## config.mk

```make
export PLATFORM = asap7
export DESIGN_NAME = char_motion_ctrl_flat
export DESIGN_NICKNAME = d
export VERILOG_FILES = /design/src/rtl/char_motion_ctrl_if.sv /design/src/rtl/char_motion_ctrl.sv /design/src/flat_wrapper.sv
export SDC_FILE = /design/constraint.sdc
export NUM_CORES = 1
export LEC_CHECK = 0
export BUFFER_PORTS_ARGS = -buffer_cell BUFx2_ASAP7_75t_R
export CAP_MARGIN = 20
export CORE_MARGIN = 0.75
export CORE_UTILIZATION = 30
export CORNER = TC
export CTS_BUF_LIST = BUFx8_ASAP7_75t_R
export DETAILED_ROUTE_END_ITERATION = 10
export GPL_ROUTABILITY_DRIVEN = 0
export PLACE_DENSITY = 0.5
export SKIP_CTS_REPAIR_TIMING = 1
export SYNTH_ARGS = -nofsm -noshare
export SYNTH_HDL_FRONTEND = slang
export SYNTH_SLANG_ARGS = --single-unit
```

## constraint.sdc

```tcl
# times in ps, capacitances in fF
create_clock -name sys_clk -period 1615 [get_ports sys_clk]
set_input_delay 242.25 -clock sys_clk [delete_from_list [all_inputs] [get_ports sys_clk]]
set_output_delay 242.25 -clock sys_clk [all_outputs]
set_load 2 [all_outputs]
```

## src/rtl/char_motion_ctrl_if.sv

```systemverilog
// ------------------------------------------------------------------------
// char_motion_ctrl_if : keypad, blocking-RAM and position bus. Rev 1.0
// ------------------------------------------------------------------------
`default_nettype none

interface char_motion_if #(
  parameter int COORD_W = 10,
  parameter int ADDR_W  = 20
) ();
  logic [3:0]         mov;
  logic [ADDR_W-1:0]  blk_addr;
  logic               blk_in;
  logic [COORD_W-1:0] char_x;
  logic [COORD_W-1:0] char_y;
  logic               on_ground;
  logic               jumping;
  logic               busy;
  logic               move_done;

  modport master (
    input  mov, blk_in,
    output blk_addr, char_x, char_y, on_ground, jumping, busy, move_done
  );

  modport slave (
    output mov, blk_in,
    input  blk_addr, char_x, char_y, on_ground, jumping, busy, move_done
  );
endinterface

`default_nettype wire

```

## src/rtl/char_motion_ctrl.sv

```systemverilog
// ------------------------------------------------------------------------
// char_motion_ctrl : tick-driven character motion with predictive collision probing. Rev 1.0
// ------------------------------------------------------------------------
`default_nettype none

module char_motion_ctrl #(
  parameter int COORD_W  = 10,
  parameter int ADDR_W   = 20,
  parameter int MAP_W    = 960,
  parameter int MAP_H    = 500,
  parameter int X_INIT   = 244,
  parameter int Y_INIT   = 350,
  parameter int TICK_DIV = 200000,
  parameter int JUMP_H   = 48,
  parameter int RAM_LAT  = 1
) (
  input  logic         sys_clk,
  input  logic         rst_n,
  char_motion_if.master bus
);

  localparam int TC_W   = (TICK_DIV > 1) ? $clog2(TICK_DIV) : 1;
  localparam int WC_W   = (RAM_LAT > 1) ? $clog2(RAM_LAT) : 1;
  localparam int JC_W   = $clog2(JUMP_H + 1);
  localparam int FULL_W = COORD_W + 32;

  localparam logic [TC_W-1:0]    C_TICK_LAST = TC_W'(TICK_DIV - 1);
  localparam logic [WC_W-1:0]    C_WAIT_LAST = WC_W'(RAM_LAT - 1);
  localparam logic [JC_W-1:0]    C_JUMP_H    = JC_W'(JUMP_H);
  localparam logic [COORD_W-1:0] C_X_MAX     = COORD_W'(MAP_W - 1);
  localparam logic [COORD_W-1:0] C_Y_FLOOR   = COORD_W'(MAP_H);
  localparam logic [COORD_W-1:0] C_X_INIT    = COORD_W'(X_INIT);
  localparam logic [COORD_W-1:0] C_Y_INIT    = COORD_W'(Y_INIT);

  localparam logic [2:0] S_IDLE    = 3'd0;
  localparam logic [2:0] S_PROBE_H = 3'd1;
  localparam logic [2:0] S_WAIT_H  = 3'd2;
  localparam logic [2:0] S_PROBE_V = 3'd3;
  localparam logic [2:0] S_WAIT_V  = 3'd4;
  localparam logic [2:0] S_COMMIT  = 3'd5;

  localparam logic [1:0] V_GROUND = 2'd0;
  localparam logic [1:0] V_RISE   = 2'd1;
  localparam logic [1:0] V_FALL   = 2'd2;

  logic [TC_W-1:0]    tick_cnt_q, tick_cnt_d;
  logic               tick_q, tick_d;
  logic [2:0]         state_q, state_d;
  logic [WC_W-1:0]    wait_cnt_q, wait_cnt_d;
  // Latched keypad: [2]=up, [1]=left, [0]=right; down is not stored.
  logic [2:0]         mov_q, mov_d;
  logic [COORD_W-1:0] x_q, x_d;
  logic [COORD_W-1:0] y_q, y_d;
  logic [COORD_W-1:0] xn_q, xn_d;
  logic [1:0]         vst_q, vst_d;
  logic [JC_W-1:0]    jcnt_q, jcnt_d;
  logic [ADDR_W-1:0]  blk_addr_q, blk_addr_d;
  logic               vprobe_q, vprobe_d;
  logic               busy_q, busy_d;
  logic               done_q, done_d;

  logic               w_right, w_left, w_h_ok;
  logic [COORD_W-1:0] w_x_cand, w_x_next;
  logic               w_jump_start;
  logic [1:0]         w_vmode;
  logic [JC_W-1:0]    w_jbase, w_jnext;
  logic [COORD_W-1:0] w_y_up, w_y_dn, w_v_addr_y;
  logic               w_v_probe, w_v_clear;

  function automatic logic [ADDR_W-1:0] pix_addr(input logic [COORD_W-1:0] cx,
                                                 input logic [COORD_W-1:0] cy);
    logic [FULL_W-1:0] full;
    full = FULL_W'(cy) * FULL_W'(MAP_W) + FULL_W'(cx);
    return full[ADDR_W-1:0];
  endfunction

  always_comb begin
    w_right      = mov_q[0] & ~mov_q[1];
    w_left       = mov_q[1] & ~mov_q[0];
    w_h_ok       = (w_right && (x_q < C_X_MAX)) || (w_left && (x_q != '0));
    w_x_cand     = w_right ? (x_q + 1'b1) : (x_q - 1'b1);
    // Only valid in PROBE_V, where blk_in carries the horizontal probe result.
    w_x_next     = (w_h_ok && !bus.blk_in) ? w_x_cand : x_q;
    // A jump request from GROUND is evaluated as a RISE step on the same tick.
    w_jump_start = (vst_q == V_GROUND) && mov_q[2];
    w_vmode      = w_jump_start ? V_RISE : vst_q;
    w_jbase      = w_jump_start ? '0 : jcnt_q;
    w_jnext      = w_jbase + 1'b1;
    w_y_up       = y_q - 1'b1;
    w_y_dn       = y_q + 1'b1;
    w_v_probe    = (w_vmode == V_RISE) ? (y_q != '0) : (y_q < C_Y_FLOOR);
    w_v_addr_y   = (w_vmode == V_RISE) ? w_y_up : w_y_dn;
    w_v_clear    = vprobe_q && !bus.blk_in;
  end

  always_comb begin
    tick_cnt_d = (tick_cnt_q == C_TICK_LAST) ? '0 : (tick_cnt_q + 1'b1);
    tick_d     = (tick_cnt_q == C_TICK_LAST);
    state_d    = state_q;
    wait_cnt_d = wait_cnt_q;
    mov_d      = mov_q;
    x_d        = x_q;
    y_d        = y_q;
    xn_d       = xn_q;
    vst_d      = vst_q;
    jcnt_d     = jcnt_q;
    blk_addr_d = blk_addr_q;
    vprobe_d   = vprobe_q;
    done_d     = 1'b0;

    case (state_q)
      S_IDLE: begin
        if (tick_q) begin
          mov_d   = {bus.mov[3], bus.mov[1], bus.mov[0]};
          state_d = S_PROBE_H;
        end
      end
      S_PROBE_H: begin
        if (w_h_ok) begin
          blk_addr_d = pix_addr(w_x_cand, y_q);
        end
        wait_cnt_d = '0;
        state_d    = S_WAIT_H;
      end
      S_WAIT_H: begin
        if (wait_cnt_q == C_WAIT_LAST) begin
          state_d = S_PROBE_V;
        end else begin
          wait_cnt_d = wait_cnt_q + 1'b1;
        end
      end
      S_PROBE_V: begin
        xn_d     = w_x_next;
        vprobe_d = w_v_probe;
        if (w_v_probe) begin
          blk_addr_d = pix_addr(w_x_next, w_v_addr_y);
        end
        wait_cnt_d = '0;
        state_d    = S_WAIT_V;
      end
      S_WAIT_V: begin
        if (wait_cnt_q == C_WAIT_LAST) begin
          state_d = S_COMMIT;
        end else begin
          wait_cnt_d = wait_cnt_q + 1'b1;
        end
      end
      S_COMMIT: begin
        x_d     = xn_q;
        done_d  = 1'b1;
        state_d = S_IDLE;
        case (w_vmode)
          V_RISE: begin
            if (w_v_clear) begin
              y_d    = w_y_up;
              jcnt_d = w_jnext;
              vst_d  = (w_jnext == C_JUMP_H) ? V_FALL : V_RISE;
            end else begin
              jcnt_d = w_jbase;
              vst_d  = V_FALL;
            end
          end
          V_GROUND: begin
            if (w_v_clear) begin
              y_d   = w_y_dn;
              vst_d = V_FALL;
            end
          end
          default: begin
            if (w_v_clear) begin
              y_d = w_y_dn;
            end else begin
              vst_d = V_GROUND;
            end
          end
        endcase
      end
      default: state_d = S_IDLE;
    endcase

    busy_d = (state_d != S_IDLE);
  end

  always_ff @(posedge sys_clk or negedge rst_n) begin
    if (!rst_n) begin
      tick_cnt_q <= '0;
      tick_q     <= 1'b0;
      state_q    <= S_IDLE;
      wait_cnt_q <= '0;
      mov_q      <= '0;
      x_q        <= C_X_INIT;
      y_q        <= C_Y_INIT;
      xn_q       <= C_X_INIT;
      vst_q      <= V_FALL;
      jcnt_q     <= '0;
      blk_addr_q <= '0;
      vprobe_q   <= 1'b0;
      busy_q     <= 1'b0;
      done_q     <= 1'b0;
    end else begin
      tick_cnt_q <= tick_cnt_d;
      tick_q     <= tick_d;
      state_q    <= state_d;
      wait_cnt_q <= wait_cnt_d;
      mov_q      <= mov_d;
      x_q        <= x_d;
      y_q        <= y_d;
      xn_q       <= xn_d;
      vst_q      <= vst_d;
      jcnt_q     <= jcnt_d;
      blk_addr_q <= blk_addr_d;
      vprobe_q   <= vprobe_d;
      busy_q     <= busy_d;
      done_q     <= done_d;
    end
  end

  assign bus.blk_addr  = blk_addr_q;
  assign bus.char_x    = x_q;
  assign bus.char_y    = y_q;
  assign bus.on_ground = (vst_q == V_GROUND);
  assign bus.jumping   = (vst_q == V_RISE);
  assign bus.busy      = busy_q;
  assign bus.move_done = done_q;

endmodule

`default_nettype wire

```

## src/flat_wrapper.sv

```systemverilog
// flat-port wrapper written by rule: the top's interface ports become plain ports
module char_motion_ctrl_flat 
#(
  parameter int COORD_W  = 10,
  parameter int ADDR_W   = 20,
  parameter int MAP_W    = 960,
  parameter int MAP_H    = 500,
  parameter int X_INIT   = 244,
  parameter int Y_INIT   = 350,
  parameter int TICK_DIV = 200000,
  parameter int JUMP_H   = 48,
  parameter int RAM_LAT  = 1
)
  (sys_clk, rst_n, bus_mov, bus_blk_in, bus_blk_addr, bus_char_x, bus_char_y, bus_on_ground, bus_jumping, bus_busy, bus_move_done);
  char_motion_if #(.COORD_W(COORD_W), .ADDR_W(ADDR_W)) bus_i ();
  input  logic sys_clk;
  input  logic rst_n;
  input wire logic [$bits(bus_i.mov)-1:0] bus_mov;
  input wire logic [$bits(bus_i.blk_in)-1:0] bus_blk_in;
  output wire logic [$bits(bus_i.blk_addr)-1:0] bus_blk_addr;
  output wire logic [$bits(bus_i.char_x)-1:0] bus_char_x;
  output wire logic [$bits(bus_i.char_y)-1:0] bus_char_y;
  output wire logic [$bits(bus_i.on_ground)-1:0] bus_on_ground;
  output wire logic [$bits(bus_i.jumping)-1:0] bus_jumping;
  output wire logic [$bits(bus_i.busy)-1:0] bus_busy;
  output wire logic [$bits(bus_i.move_done)-1:0] bus_move_done;
  assign bus_i.mov = bus_mov;
  assign bus_i.blk_in = bus_blk_in;
  assign bus_blk_addr = bus_i.blk_addr;
  assign bus_char_x = bus_i.char_x;
  assign bus_char_y = bus_i.char_y;
  assign bus_on_ground = bus_i.on_ground;
  assign bus_jumping = bus_i.jumping;
  assign bus_busy = bus_i.busy;
  assign bus_move_done = bus_i.move_done;
  char_motion_ctrl #(.COORD_W(COORD_W), .ADDR_W(ADDR_W), .MAP_W(MAP_W), .MAP_H(MAP_H), .X_INIT(X_INIT), .Y_INIT(Y_INIT), .TICK_DIV(TICK_DIV), .JUMP_H(JUMP_H), .RAM_LAT(RAM_LAT)) u_core (.sys_clk(sys_clk), .rst_n(rst_n), .bus(bus_i));
endmodule
```

**Word level (Yosys, flattened, before mapping)**

Index checks and enable logic that the tools add are counted.

- Add/subtract/negate cells: 9
- Multipliers: 2
- Divide/modulo/power cells: 0
- Order comparisons: 2
- Equal/unequal tests: 13
- Shifts and indexed selects: 0
- Muxes and demuxes: 26
- Bitwise operators: 4
- Reductions and logical operators: 22

Operator list:

| kind | count |
|---|---|
| 10-bit two-way mux | 6 |
| 20-bit by 10-bit adder with 20-bit output | 2 |
| 20-bit two-way mux | 2 |
| 20-bit one-hot mux with 2 select lines | 1 |
| 10-bit by 4-bit multiplier with 14-bit output (second input constant) | 2 |
| 10-bit by 1-bit adder with 10-bit output (second input constant) | 2 |
| 10-bit nonzero test | 2 |
| 10-bit by 1-bit subtractor with 10-bit output (second input constant) | 2 |
| 18-bit by 1-bit adder with 18-bit output (second input constant) | 1 |
| 18-bit == test (second input constant) | 1 |
| 18-bit two-way mux | 1 |
| 3-bit one-hot mux with 5 select lines | 1 |
| 6-bit two-way mux | 2 |
| 10-bit less-than comparator (second input constant) | 1 |
| 10-bit by 9-bit less-than comparator with 1-bit output (second input constant) | 1 |
| 2-bit two-way mux | 5 |
| 3-bit two-way mux | 3 |
| 6-bit by 1-bit adder with 6-bit output (second input constant) | 1 |
| 3-bit by 2-bit == test with 1-bit output (second input constant) | 2 |
| 3-bit == test (second input constant) | 2 |
| 6-bit == test (second input constant) | 1 |
| 2-bit by 1-bit inequality test with 1-bit output (second input constant) | 3 |
| 2-bit AND reduction | 3 |
| 3-bit AND reduction | 2 |
| other kinds (17) | 29 |

- Bits in registers: 87
- Bits in latches: 0
- Memory bits (writable): 0
- Bits in read-only memories: 0
- Bits of input ports: 7
- Output and inout port bits: 44
- Logic and storage cells: 92
- Memories: 0

**Depth between registers and ports, before layout**

Gate-level depths: netlist of run 1.

- Word-level depth: 9
- Gate-level depth with buffers: 26
- Depth with buffers taken out: 23

**Least setup slack after synthesis of run 1**

No wires, ideal clock.

- Kind: flip-flop to flip-flop
- From: register u_core.mov_q[2]
- To: register u_core.blk_addr_q[19] (netlist: u_core.bus.blk_addr[19])
- Setup time: 21.4 ps
- Data arrival time: 813.9 ps
- Setup slack: 779.7 ps
- Stages on the path, launching flop included: 22
- Path through: DFFASRHQNx1 BUFx6f NAND2x2 AND2x4 INVx2 BUFx4f FAx1 BUFx2 XNOR2x1 XNOR2x2 FAx1 INVx1 FAx1 FAx1 OR3x1 INVx1 AND3x1 AND3x1 OA21x2 AND4x1 AND3x1 AO221x1

- Cells in the longest elaborated chain, start to end: 8
- Elaborated cells on any way between the ends: 11

RTL lines:

| what | line | source |
|---|---|---|
| start: declaration | char_motion_ctrl.sv:51 | `logic [2:0] mov_q, mov_d;` |
| start signal: assignment | char_motion_ctrl.sv:205 | `mov_q <= mov_d;` |
| 1-bit logical AND (*) | char_motion_ctrl.sv:85 | `w_jump_start = (vst_q == V_GROUND) && mov_q[2];` |
| 2-bit two-way mux (*) | char_motion_ctrl.sv:86 | `w_vmode = w_jump_start ? V_RISE : vst_q;` |
| 2-bit by 1-bit == test with 1-bit output (*) | char_motion_ctrl.sv:91, char_motion_ctrl.sv:92 |  |
| 10-bit two-way mux | char_motion_ctrl.sv:92 | `w_v_addr_y = (w_vmode == V_RISE) ? w_y_up : w_y_dn;` |
| 10-bit by 4-bit multiplier with 14-bit output | char_motion_ctrl.sv:73 | `full = FULL_W'(cy) * FULL_W'(MAP_W) + FULL_W'(cx);` |
| 20-bit by 10-bit adder with 20-bit output | char_motion_ctrl.sv:73 |  |
| 20-bit two-way mux | char_motion_ctrl.sv:135 | `if (w_v_probe) begin` |
| 20-bit one-hot mux with 2 select lines | char_motion_ctrl.sv:111 | `case (state_q)` |
| end signal: assignment | char_motion_ctrl.sv:211 | `blk_addr_q <= blk_addr_d;` |
| end: declaration | char_motion_ctrl.sv:57 | `logic [ADDR_W-1:0] blk_addr_q, blk_addr_d;` |

Mark *: on every way between the ends. The rest lies on a longest branch, timed or not. The select of a mux whose other input is x is not followed.
A chain may end at the register's enable or synchronous reset.

**Final worst setup path of run 1**

- From: register u_core.mov_q[2]
- To: register u_core.blk_addr_q[18] (netlist: u_core.bus.blk_addr[18])

Same word-level chain as after synthesis.

==> flow_summary.yaml, run 1 <==
sta:
  fin_crit_sh_pct: 61.0
  fin_crit_ps: 986
  worst_slew_pin_slew_ps: 203
  hold_violations: 0
  setup_violations: 0
  worst_slack_ps: 629
  timing.slew.headroom_pct: 36.7
  fmax_ghz: 1.01
  fin_setup_tns_ps: 0
  final_max_slew_viol_count: 0
  rsz0062_at_grt: "no"
  fin_worst_skew_ps: 6.15
routing:
  drtPass1Iterations: 4
  vias: 7515
  drt_iter0_drc: 242
  viasPerCell: 6.93
  wl_per_cell_um: 2.08
  wl_m4_um: 121
  drc: 0
  dr_wl_m3_mm: 1.10
  routed_wl_mm: 2.25
  wl_m2_mm: 1.00
  ant_nets: 0
floorplan:
  start_util_pct: 30.2
  io_pins: 51
  fp.coreArea_sq_um: 359
  dieArea_sq_um: 421
  die_w_um: 20.5
  fp.dieH_um: 20.5
  rows: 70
final_layout:
  stdcell_count: 1085
  fin_nets: 986
  fillers: 1817
  multiInputGateArea_sq_um: 67.4
  syn_to_final_growth_pct: 10.6
  drive_gt1_share_pct: 32.3
  ff_latch_area_sq_um: 32.6
  antennaDiodeCount: 0
placement:
  dpl.hpwl_mm: 1.68
  port_buffers: 49
  dp.cells: 1069
  dp_slack_ps: 631
pwr:
  leakage_nw: 107
  power-per-cell-area_nw_per_um2: 1680
  irDropWorstVdd_mv: 0.779
clock_network:
  cts_root_buf: "BUFx8"
  clockBufferDepth: 2
  cts.sinks: 86
  path_clk_slew_ps: 21
  cts_tree: "built"
  h-tree-depth: 3
  clock_latency_ps: 59
  cts_made_buffers: 9
critical_path:
  worstPathCellList: "NAND2x2, AND2x4, INVx2, FAx1, INVx1, AND2x2, AND3x1, OA21x2, AO21x1, XNOR2x2, FAx1, FAx1, INVx1, MAJx2, OR4x1, AND2x2, OA31x2, NAND3x1, AND4x1, AO221x1, OR4x1, AND3x1"
  worstSetupEndpointType: "flip-flop"
  r2r_slack_ps: 629
  cp.buffers_inverters: 3
  critPathSlowestCell: "DFFASRHQNx1"
  crit_family: "adder cells"
  path_depth: 22
  worstPathRequired_ps: 1654
  cp_max_fo: 12
  r2r_start: "u_core.mov_q[2]$_DFFE_PN0P_"
  reg2regPathDepth: 22
  critPathArrivalTime_ps: 1025
  cp-endpoint: "u_core.bus.blk_addr[18]$_DFFE_PN0P_"
  crit_path_start_kind: "flip-flop"
  timing.rr.end: "u_core.bus.blk_addr[18]$_DFFE_PN0P_"
  critPathKind: "reg2reg"
  critPathMostFrequentCell: "FAx1"
  crit_path_max_incr_delay_ps: 96
  cp-startpoint: "u_core.mov_q[2]$_DFFE_PN0P_"
global_route:
  grt_max_degree: 54
  grt_remaining_overflow: 0
  grt_pass1_vias: 6807
  grt_pass1_wl_mm: 3.58
  grt_util_all_layers_pct: 6.68
synth:
  synth.top_cells.by_count: "INVx1 (120), DFFASRHQNx1 (86), AO21x1 (63), XNOR2x2 (63), NAND2x1 (53)"
  synthCells: 829
  synth_area_sq_um: 109
  ys_types: 42
  synth_area_leaders: "DFFASRHQNx1 (30%), XNOR2x2 (9.3%), FAx1 (7.3%), AO21x1 (5.1%), INVx1 (4.8%)"
  yosys_warnings: 1
  yosysSeqAreaShare_pct: 30.0
  postSynthAreaPerCell_sq_um: 0.131
  ys_seq_elements: 86
  synth_top_area_share_pct: 30.0
  yosysTopAreaCell: "DFFASRHQNx1"
  yosysMostFrequentCell: "INVx1"
  synthArstFlopShare_pct: 100
  synthFlopType: "DFFASRHQNx1"
outcome:
  outcome: "finished clean"
hold_path:
  hold_class: "reg2reg"
flow_run:
  max-cap-violations: 0
-- sequential cells by signal, indices dropped and copies added (netlist names) --
register              flops
u_core.bus.char_y        10
u_core.mov_q              3
u_core.tick_cnt_q        18
u_core.bus.blk_addr      20
u_core.vst_q              2
u_core.bus.busy           1
u_core.bus.char_x        10
u_core.vprobe_q           1
u_core.tick_q             1
u_core.xn_q              10
u_core.jcnt_q             6
u_core.state_q            3
u_core.bus.move_done      1
-- power by group --
| group | leakage [nW] | switching, mW | internal (mW) | total, mW |
|---|---|---|---|---|
| clock network | 3.35 | 0.0300 | 0.0226 | 0.0526 |
| logic | 90.7 | 0.0556 | 0.0552 | 0.111 |
| registers | 13.2 | 0.000324 | 0.0378 | 0.0382 |
| total | 107 | 0.0859 | 0.116 | 0.202 |
-- through the flow --
stage               instance area, sq um  hold slack, ps  utilization [%]  power (mW)
global route                         120            58.8             33.4       0.211
finish                               120            57.0             33.4       0.202
global placement                     117            58.1             32.6       0.151
floorplan                            112            55.2                -       0.141
CTS                                  120            57.9             33.4       0.203
detailed placement                   117            58.1             32.6       0.151
-- cells by family (layout without fill, tap and decap cells) --
group,Yosys count,count (layout),synth area share [%]
AOI/OAI and AO/OA,188,188,18.8
xor gates and xnor gates,84,84,12.4
adders and majority gates,52,52,8.91
buffers and inverters,162,193,7.82
DFF,86,86,30.0
other,1,86,0.0403
and+or+nand+nor,256,256,21.9
-- area by class of cell --
class / instances / area share (%)
sequential: 86 / 27.2
multi-input combinational: 580 / 56.1
timing repair buffer: 52 / 3.21
clock inverter: 7 / 1.06
inverter: 125 / 4.61
tie: 86 / 3.13
clock buffer: 9 / 1.31
tap: 140 / 3.40
-- cells in the final DEF, fill, tap and decap left out, drive strengths merged, types with 9 or more instances in the layout --
cell / count
INV: 130
DFFASRHQN: 86
TIEHI: 86
XNOR2: 65
AO21: 63
BUF: 61
NAND2: 54
AND2: 46
OR3: 39
FA: 39
OA21: 38
OA211: 34
AND3: 31
NOR2: 29
XOR2: 19
AND4: 18
AOI21: 18
OR4: 14
MAJ: 13
OR2: 13
OAI21: 12
AO221: 9
-- worst min path at each step --
| stage | end | start | slack (ps) | cells after the start |
|---|---|---|---|---|
| global placement | u_core.bus.blk_addr[14]$_DFFE_PN0P_ | u_core.bus.blk_addr[14]$_DFFE_PN0P_ | 58 | 1 |
| CTS | u_core.bus.blk_addr[13]$_DFFE_PN0P_ | u_core.bus.blk_addr[13]$_DFFE_PN0P_ | 58 | 1 |
| finish | u_core.bus.blk_addr[1]$_DFFE_PN0P_ | u_core.bus.blk_addr[1]$_DFFE_PN0P_ | 57 | 1 |
| floorplan | u_core.bus.blk_addr[16]$_DFFE_PN0P_ | u_core.bus.blk_addr[16]$_DFFE_PN0P_ | 55 | 1 |
| global route | u_core.bus.blk_addr[13]$_DFFE_PN0P_ | u_core.bus.blk_addr[13]$_DFFE_PN0P_ | 59 | 1 |
| detailed placement | u_core.tick_cnt_q[0]$_DFF_PN0_ | u_core.tick_cnt_q[0]$_DFF_PN0_ | 58 | 0 |
-- layer usage --
| layer | share of wire, % | track usage (%) | vias up |
|---|---|---|---|
| M7 | 0 | 0 | - |
| M1 | - | - | 2809 |
| M4 | 5.4 | 1.21 | 35 |
| M3 | 49 | 13.3 | 257 |
| M5 | 1.2 | 1.04 | 0 |
| M6 | 0 | 0 | 0 |
| M2 | 44 | 16.9 | 4414 |
-- worst reg2reg max path, stage by stage (launching register included) --
cell	delay (ps)
DFFASRHQNx1	96
NAND2x2	41
AND2x4	38
INVx2	29
FAx1	84
INVx1	37
AND2x2	32
AND3x1	18
OA21x2	23
AO21x1	24
XNOR2x2	47
FAx1	98
FAx1	87
INVx1	28
MAJx2	44
OR4x1	39
AND2x2	21
OA31x2	33
NAND3x1	24
AND4x1	35
AO221x1	42
OR4x1	25
AND3x1	24
Note: power is estimated with default switching activity, not from simulation.
==> run 2: changes to the inputs <==
Clock period 1615 ps to 985 ps, I/O delays scaled along.
==> run 2 against run 1 <==
  * Via count fell by 1.0%
  * Utilization rose by 0.19 points
  * Register-to-register slack got worse by 550 ps
  * Sequential cell count did not move
  * Setup slack got worse by 550 ps
  * Clock power rose by 59%
  * Global-route usage fell by 0.25 points
  * Clock-buffer cell count did not move
  * First-iteration DRC count fell by 15%
  * Largest power group unchanged
  * Highest routed layer unchanged
==> flow_summary.yaml, run 2 (synthesis results as in run 1) <==
outcome:
  outcome: "finished clean"
final_layout:
  final_common_cell: "INVx1"
  largest_register_ffs: 20
  fillers: 1792
  antennaDiodeCount: 0
  design_area_sq_um: 121
  fin_util_pct: 33.6
  ff_latch_area_sq_um: 32.6
  layout_common_cells: "INVx1 (120), DFFASRHQNx1 (86), TIEHIx1 (86)"
  syn_to_final_growth_pct: 11.3
  fin_nets: 992
  multiInputGateArea_sq_um: 67.4
  stdcell_count: 1091
  drive_gt1_share_pct: 32.7
sta:
  hold_violations: 0
  worst_hold_slack_ps: 57.1
  final_max_slew_viol_count: 0
  rsz0062_at_grt: "no"
  fin_setup_tns_ps: 0
  fin_crit_sh_pct: 92.4
  fin_worst_skew_ps: 5.36
  timing.slew.headroom_pct: 36.6
  fmax_ghz: 1.10
  fin_crit_ps: 911
  setup_violations: 0
  worst_slack_ps: 74.4
  worst_slew_pin_slew_ps: 203
critical_path:
  worstPathCellList: "NAND2x2, AND2x4, INVx2, FAx1, BUFx3, XNOR2x1, XNOR2x2, FAx1, INVx1, FAx1, FAx1, OR3x1, INVx1, AND3x1, AND3x1, OA21x2, AND4x1, AND3x1, AO221x1"
  crit_path_max_incr_delay_ps: 133
  worstPathRequired_ps: 1024
  critPathKind: "reg2reg"
  critPathMostFrequentCell: "FAx1"
  cp_max_fo: 12
  critPathSlowestCell: "FAx1"
  critPathArrivalTime_ps: 950
  worstSetupEndpointType: "flip-flop"
  crit_path_start_kind: "flip-flop"
clock_network:
  cts_made_buffers: 9
  h-tree-depth: 3
  clockBufferDepth: 2
  clock_latency_ps: 58
  path_clk_slew_ps: 21
  cts_tree: "built"
  cts.sinks: 86
  cts_root_buf: "BUFx8"
pwr:
  p_int_mw: 0.189
  power_mw: 0.329
  leakage_nw: 108
  power-per-cell-area_nw_per_um2: 2720
  p_clk_share_pct: 25.5
  switching_share_pct: 42.4
  irDropWorstVdd_mv: 1.38
  combPwrFrac_pct: 55.6
  seqPwrFrac_pct: 18.9
  switching_power_mw: 0.139
flow_run:
  max-cap-violations: 0
floorplan:
  start_util_pct: 30.2
  rows: 70
  io_pins: 51
  die_w_um: 20.5
  dieArea_sq_um: 421
  fp.dieH_um: 20.5
  fp.coreArea_sq_um: 359
placement:
  dp.cells: 1075
  placed_cell_area_sq_um: 118
  dpl.hpwl_mm: 1.67
  port_buffers: 49
  dp_slack_ps: 74.2
routing:
  routed_wl_mm: 2.20
  drc: 0
  wl_per_cell_um: 2.01
  dr_wl_m3_mm: 1.04
  vias: 7437
  drtPass1Iterations: 4
  wl_m4_um: 130
  viasPerCell: 6.82
  ant_nets: 0
  top_layer_used: "M5"
  drt_iter0_drc: 206
  wl_m2_um: 993
global_route:
  grt_remaining_overflow: 0
  grt_pass1_vias: 6522
  grt_pass1_wl_mm: 3.43
  grt_util_all_layers_pct: 6.43
  grt_max_degree: 55
hold_path:
  hold_class: "reg2reg"
run 2: changes by cell type in the layout (fill, tap and decap cells not counted):
cell          previous run  this run
BUFx3                    4        10
CKINVDCx10               1         0
CKINVDCx5p33             1         2
CKINVDCx8                0         1
INVx6                    1         0
run 2: critical path, delay by kind of cell, from the launching register on:
kind / cells / cell delay (ps)
adder cells (fa/ha/maj): 4 / 340
flip-flops: 1 / 71
buffers and inverters: 4 / 103
AND/OR/NAND/NOR: 7 / 237
AO/OA/AOI/OAI: 2 / 55
XOR/XNOR: 2 / 78
run 2: final timing paths:
check | startpoint | cells past startpoint | slack, ps | end
min in group asynchronous | rst_n | 1 | 97 | u_core.bus.move_done$_DFF_PN0_
setup / recovery | u_core.mov_q[2]$_DFFE_PN0P_ | 19 | 74 | u_core.bus.blk_addr[19]$_DFFE_PN0P_
max in group asynchronous | rst_n | 2 | 696 | u_core.bus.char_y[8]$_DFFE_PN1P_
setup reg to reg | u_core.mov_q[2]$_DFFE_PN0P_ | 19 | 74 | u_core.bus.blk_addr[19]$_DFFE_PN0P_
hold / removal | u_core.bus.blk_addr[1]$_DFFE_PN0P_ | 1 | 57 | u_core.bus.blk_addr[1]$_DFFE_PN0P_
hold reg to reg | u_core.bus.blk_addr[1]$_DFFE_PN0P_ | 1 | 57 | u_core.bus.blk_addr[1]$_DFFE_PN0P_
run 2: final cells by class:
cell class / instances / share of cell area, %
multi-input cells: 580 / 55.8
flip-flops and latches: 86 / 27.0
inverters: 125 / 4.59
repair buffers: 58 / 3.62
well taps: 140 / 3.38
tie cells: 86 / 3.11
clock buffers: 9 / 1.30
clock inverters: 7 / 1.20
run 2: power groups by stage:
stage	clock (mW)	sequential (mW)	combinational [mW]
2_1_floorplan	0	0.0641	0.167
3_3_place_gp	0	0.0642	0.183
3_5_place_dp	0	0.0642	0.184
4_1_cts	0.0857	0.0623	0.184
5_1_grt	0.0890	0.0622	0.192
6_report	0.0838	0.0622	0.183
run 2: layer usage:
layer,track usage (%),vias to the layer above
M4,1.11,34
M7,0,-
M6,0,0
M3,12.2,244
M2,16.8,4339
M1,-,2820
M5,1.27,0
==> run 3: changes to the inputs <==
Settings changed: ABC_AREA set to 1, PLACE_DENSITY 0.5 to 0.43.
==> run 3 against run 2 <==
  * Clock power down 6.0%
  * Setup slack improved by 76 ps
  * Maximum frequency rose by 9.1%
  * Total power down 55%
  * Cell count grew 0.82%
  * Critical endpoint unchanged
  * Largest cell class unchanged
  * Largest power group is now clock
==> flow_summary.yaml, run 3 <==
outcome:
  outcome: "finished clean"
routing:
  drtPass1Iterations: 4
  wl_per_cell_um: 1.92
  ant_nets: 0
  drt_iter0_drc: 181
  routed_wl_mm: 2.11
  viasPerCell: 6.35
  vias: 6983
  drc: 0
pwr:
  power-per-cell-area_nw_per_um2: 1250
  irDropWorstVdd_mv: 0.641
  leakage_nw: 112
floorplan:
  fp.coreArea_sq_um: 342
  rows: 68
  dieArea_sq_um: 406
  die_w_um: 20.2
  start_util_pct: 30.5
  io_pins: 51
  fp.dieH_um: 20.2
synth:
  synthFlopType: "DFFASRHQNx1"
  yosysSeqAreaShare_pct: 31.2
  synthArstFlopShare_pct: 100
  synth_top_area_share_pct: 31.2
  synth.top_cells.by_count: "INVx1 (172), DFFASRHQNx1 (86), AO21x1 (80), NOR2x1 (68), XOR2x2 (59)"
  synthCells: 829
  postSynthAreaPerCell_sq_um: 0.126
  yosysTopAreaCell: "DFFASRHQNx1"
  ys_types: 37
  yosysMostFrequentCell: "INVx1"
  yosys_warnings: 1
  synth_area_leaders: "DFFASRHQNx1 (31%), XOR2x2 (9.1%), FAx1 (7.6%), INVx1 (7.2%), AO21x1 (6.7%)"
  ys_seq_elements: 86
  synth_area_sq_um: 104
hold_path:
  whs_path_depth: 0
  hold_class: "reg2reg"
  hold_path_end: "u_core.tick_cnt_q[0]$_DFF_PN0_"
  min_from: "u_core.tick_cnt_q[0]$_DFF_PN0_"
global_route:
  grt_pass1_vias: 6489
  grt_pass1_wl_mm: 3.43
  grt_remaining_overflow: 0
  grt_util_all_layers_pct: 6.64
  grt_max_degree: 49
critical_path:
  cp.buffers_inverters: 5
  cp_max_fo: 13
  critPathSlowestCell: "DFFASRHQNx1"
  crit_path_max_incr_delay_ps: 79
  worstSetupEndpointType: "flip-flop"
  crit_family: "simple AND/OR/NAND/NOR gates"
  worstPathRequired_ps: 1021
  critPathKind: "reg2reg"
  r2r_slack_ps: 151
  reg2regPathDepth: 25
  path_depth: 25
  crit_path_start_kind: "flip-flop"
  r2r_start: "u_core.vst_q[1]$_DFFE_PN1P_"
  timing.rr.end: "u_core.bus.blk_addr[19]$_DFFE_PN0P_"
  critPathArrivalTime_ps: 870
final_layout:
  layout_common_cells: "INVx1 (172), DFFASRHQNx1 (86), TIEHIx1 (86)"
  antennaDiodeCount: 0
  fin_nets: 1005
  drive_gt1_share_pct: 25.2
  fin_util_pct: 34.3
  design_area_sq_um: 117
  largest_register_ffs: 20
  syn_to_final_growth_pct: 12.4
  final_common_cell: "INVx1"
placement:
  dpl.hpwl_mm: 1.68
  port_buffers: 49
  placed_cell_area_sq_um: 115
flow_run:
  max-cap-violations: 0
sta:
  fmax_ghz: 1.20
  final_max_slew_viol_count: 0
  fin_setup_tns_ps: 0
  fin_worst_skew_ps: 5.50
  hold_violations: 0
  timing.slew.headroom_pct: 35.8
  fin_crit_sh_pct: 84.7
  rsz0062_at_grt: "no"
  setup_violations: 0
  fin_crit_ps: 834
  worst_slew_pin_slew_ps: 206
clock_network:
  clock_latency_ps: 59
  clockBufferDepth: 2
  cts_made_buffers: 9
  cts_root_buf: "BUFx8"
  cts.sinks: 86
  h-tree-depth: 3
  cts_tree: "built"
  path_clk_slew_ps: 20
==> run 3: logic make-up (layout without fill, tap and decap cells) <==
group / after synthesis / in the layout / synth area share (%)
compound gates: 196 / 196 / 19.7
xor+xnor: 71 / 71 / 10.9
fa+ha+maj: 41 / 41 / 7.88
buf+inv: 194 / 244 / 8.73
flops: 86 / 86 / 31.2
other cells: 1 / 86 / 0.0419
simple gates: 240 / 240 / 21.5
==> run 3: power by group <==
part           internal, mW  total [mW]  switching, mW  leakage, nW
Combinational      0.000384     0.00502        0.00454         96.0
Clock                0.0354      0.0788         0.0435         2.98
Sequential           0.0633      0.0634              0         13.5
Total                0.0991       0.147         0.0480          112
==> run 3: how the worst max path moves through the flow <==
stage	start	endpoint
2_1_floorplan	u_core.vst_q[1]$_DFFE_PN1P_	u_core.bus.blk_addr[19]$_DFFE_PN0P_
3_3_place_gp	u_core.vst_q[1]$_DFFE_PN1P_	u_core.bus.blk_addr[19]$_DFFE_PN0P_
3_5_place_dp	u_core.vst_q[1]$_DFFE_PN1P_	u_core.bus.blk_addr[19]$_DFFE_PN0P_
4_1_cts	u_core.vst_q[1]$_DFFE_PN1P_	u_core.bus.blk_addr[19]$_DFFE_PN0P_
5_1_grt	u_core.vst_q[1]$_DFFE_PN1P_	u_core.bus.blk_addr[19]$_DFFE_PN0P_
6_report	u_core.vst_q[1]$_DFFE_PN1P_	u_core.bus.blk_addr[19]$_DFFE_PN0P_
==> run 3: layout make-up <==
cell class,count,area [sq um]
timing repair buffer,53,3.94
inverter,175,7.71
clock buffer,9,1.57
fill,1770,225
clock inverter,7,1.11
tap,136,3.97
sequential,86,32.6
multi-input combinational,548,62.7
tie,86,3.76
==> run 3: stage by stage <==
step | std cells | hold WS, ps | setup slack, ps | total power [mW]
finish | 1100 | 56.5 | 151 | 0.147
global route | 1100 | 57.6 | 106 | 0.154
CTS | 1100 | 56.3 | 149 | 0.150
detailed placement | 1084 | 53.9 | 150 | 0.0703
global placement | 1084 | 53.5 | 153 | 0.0703
floorplan | 914 | 50.9 | 230 | 0.0675
==> run 3: routing by layer <==
metal	GRT usage, %	up-vias	routed length [um]
M6	0	0	0
M3	12.5	184	987
M7	0	-	0
M5	1.57	0	37
M1	-	2717	-
M4	1.74	32	104
M2	16.7	4050	978
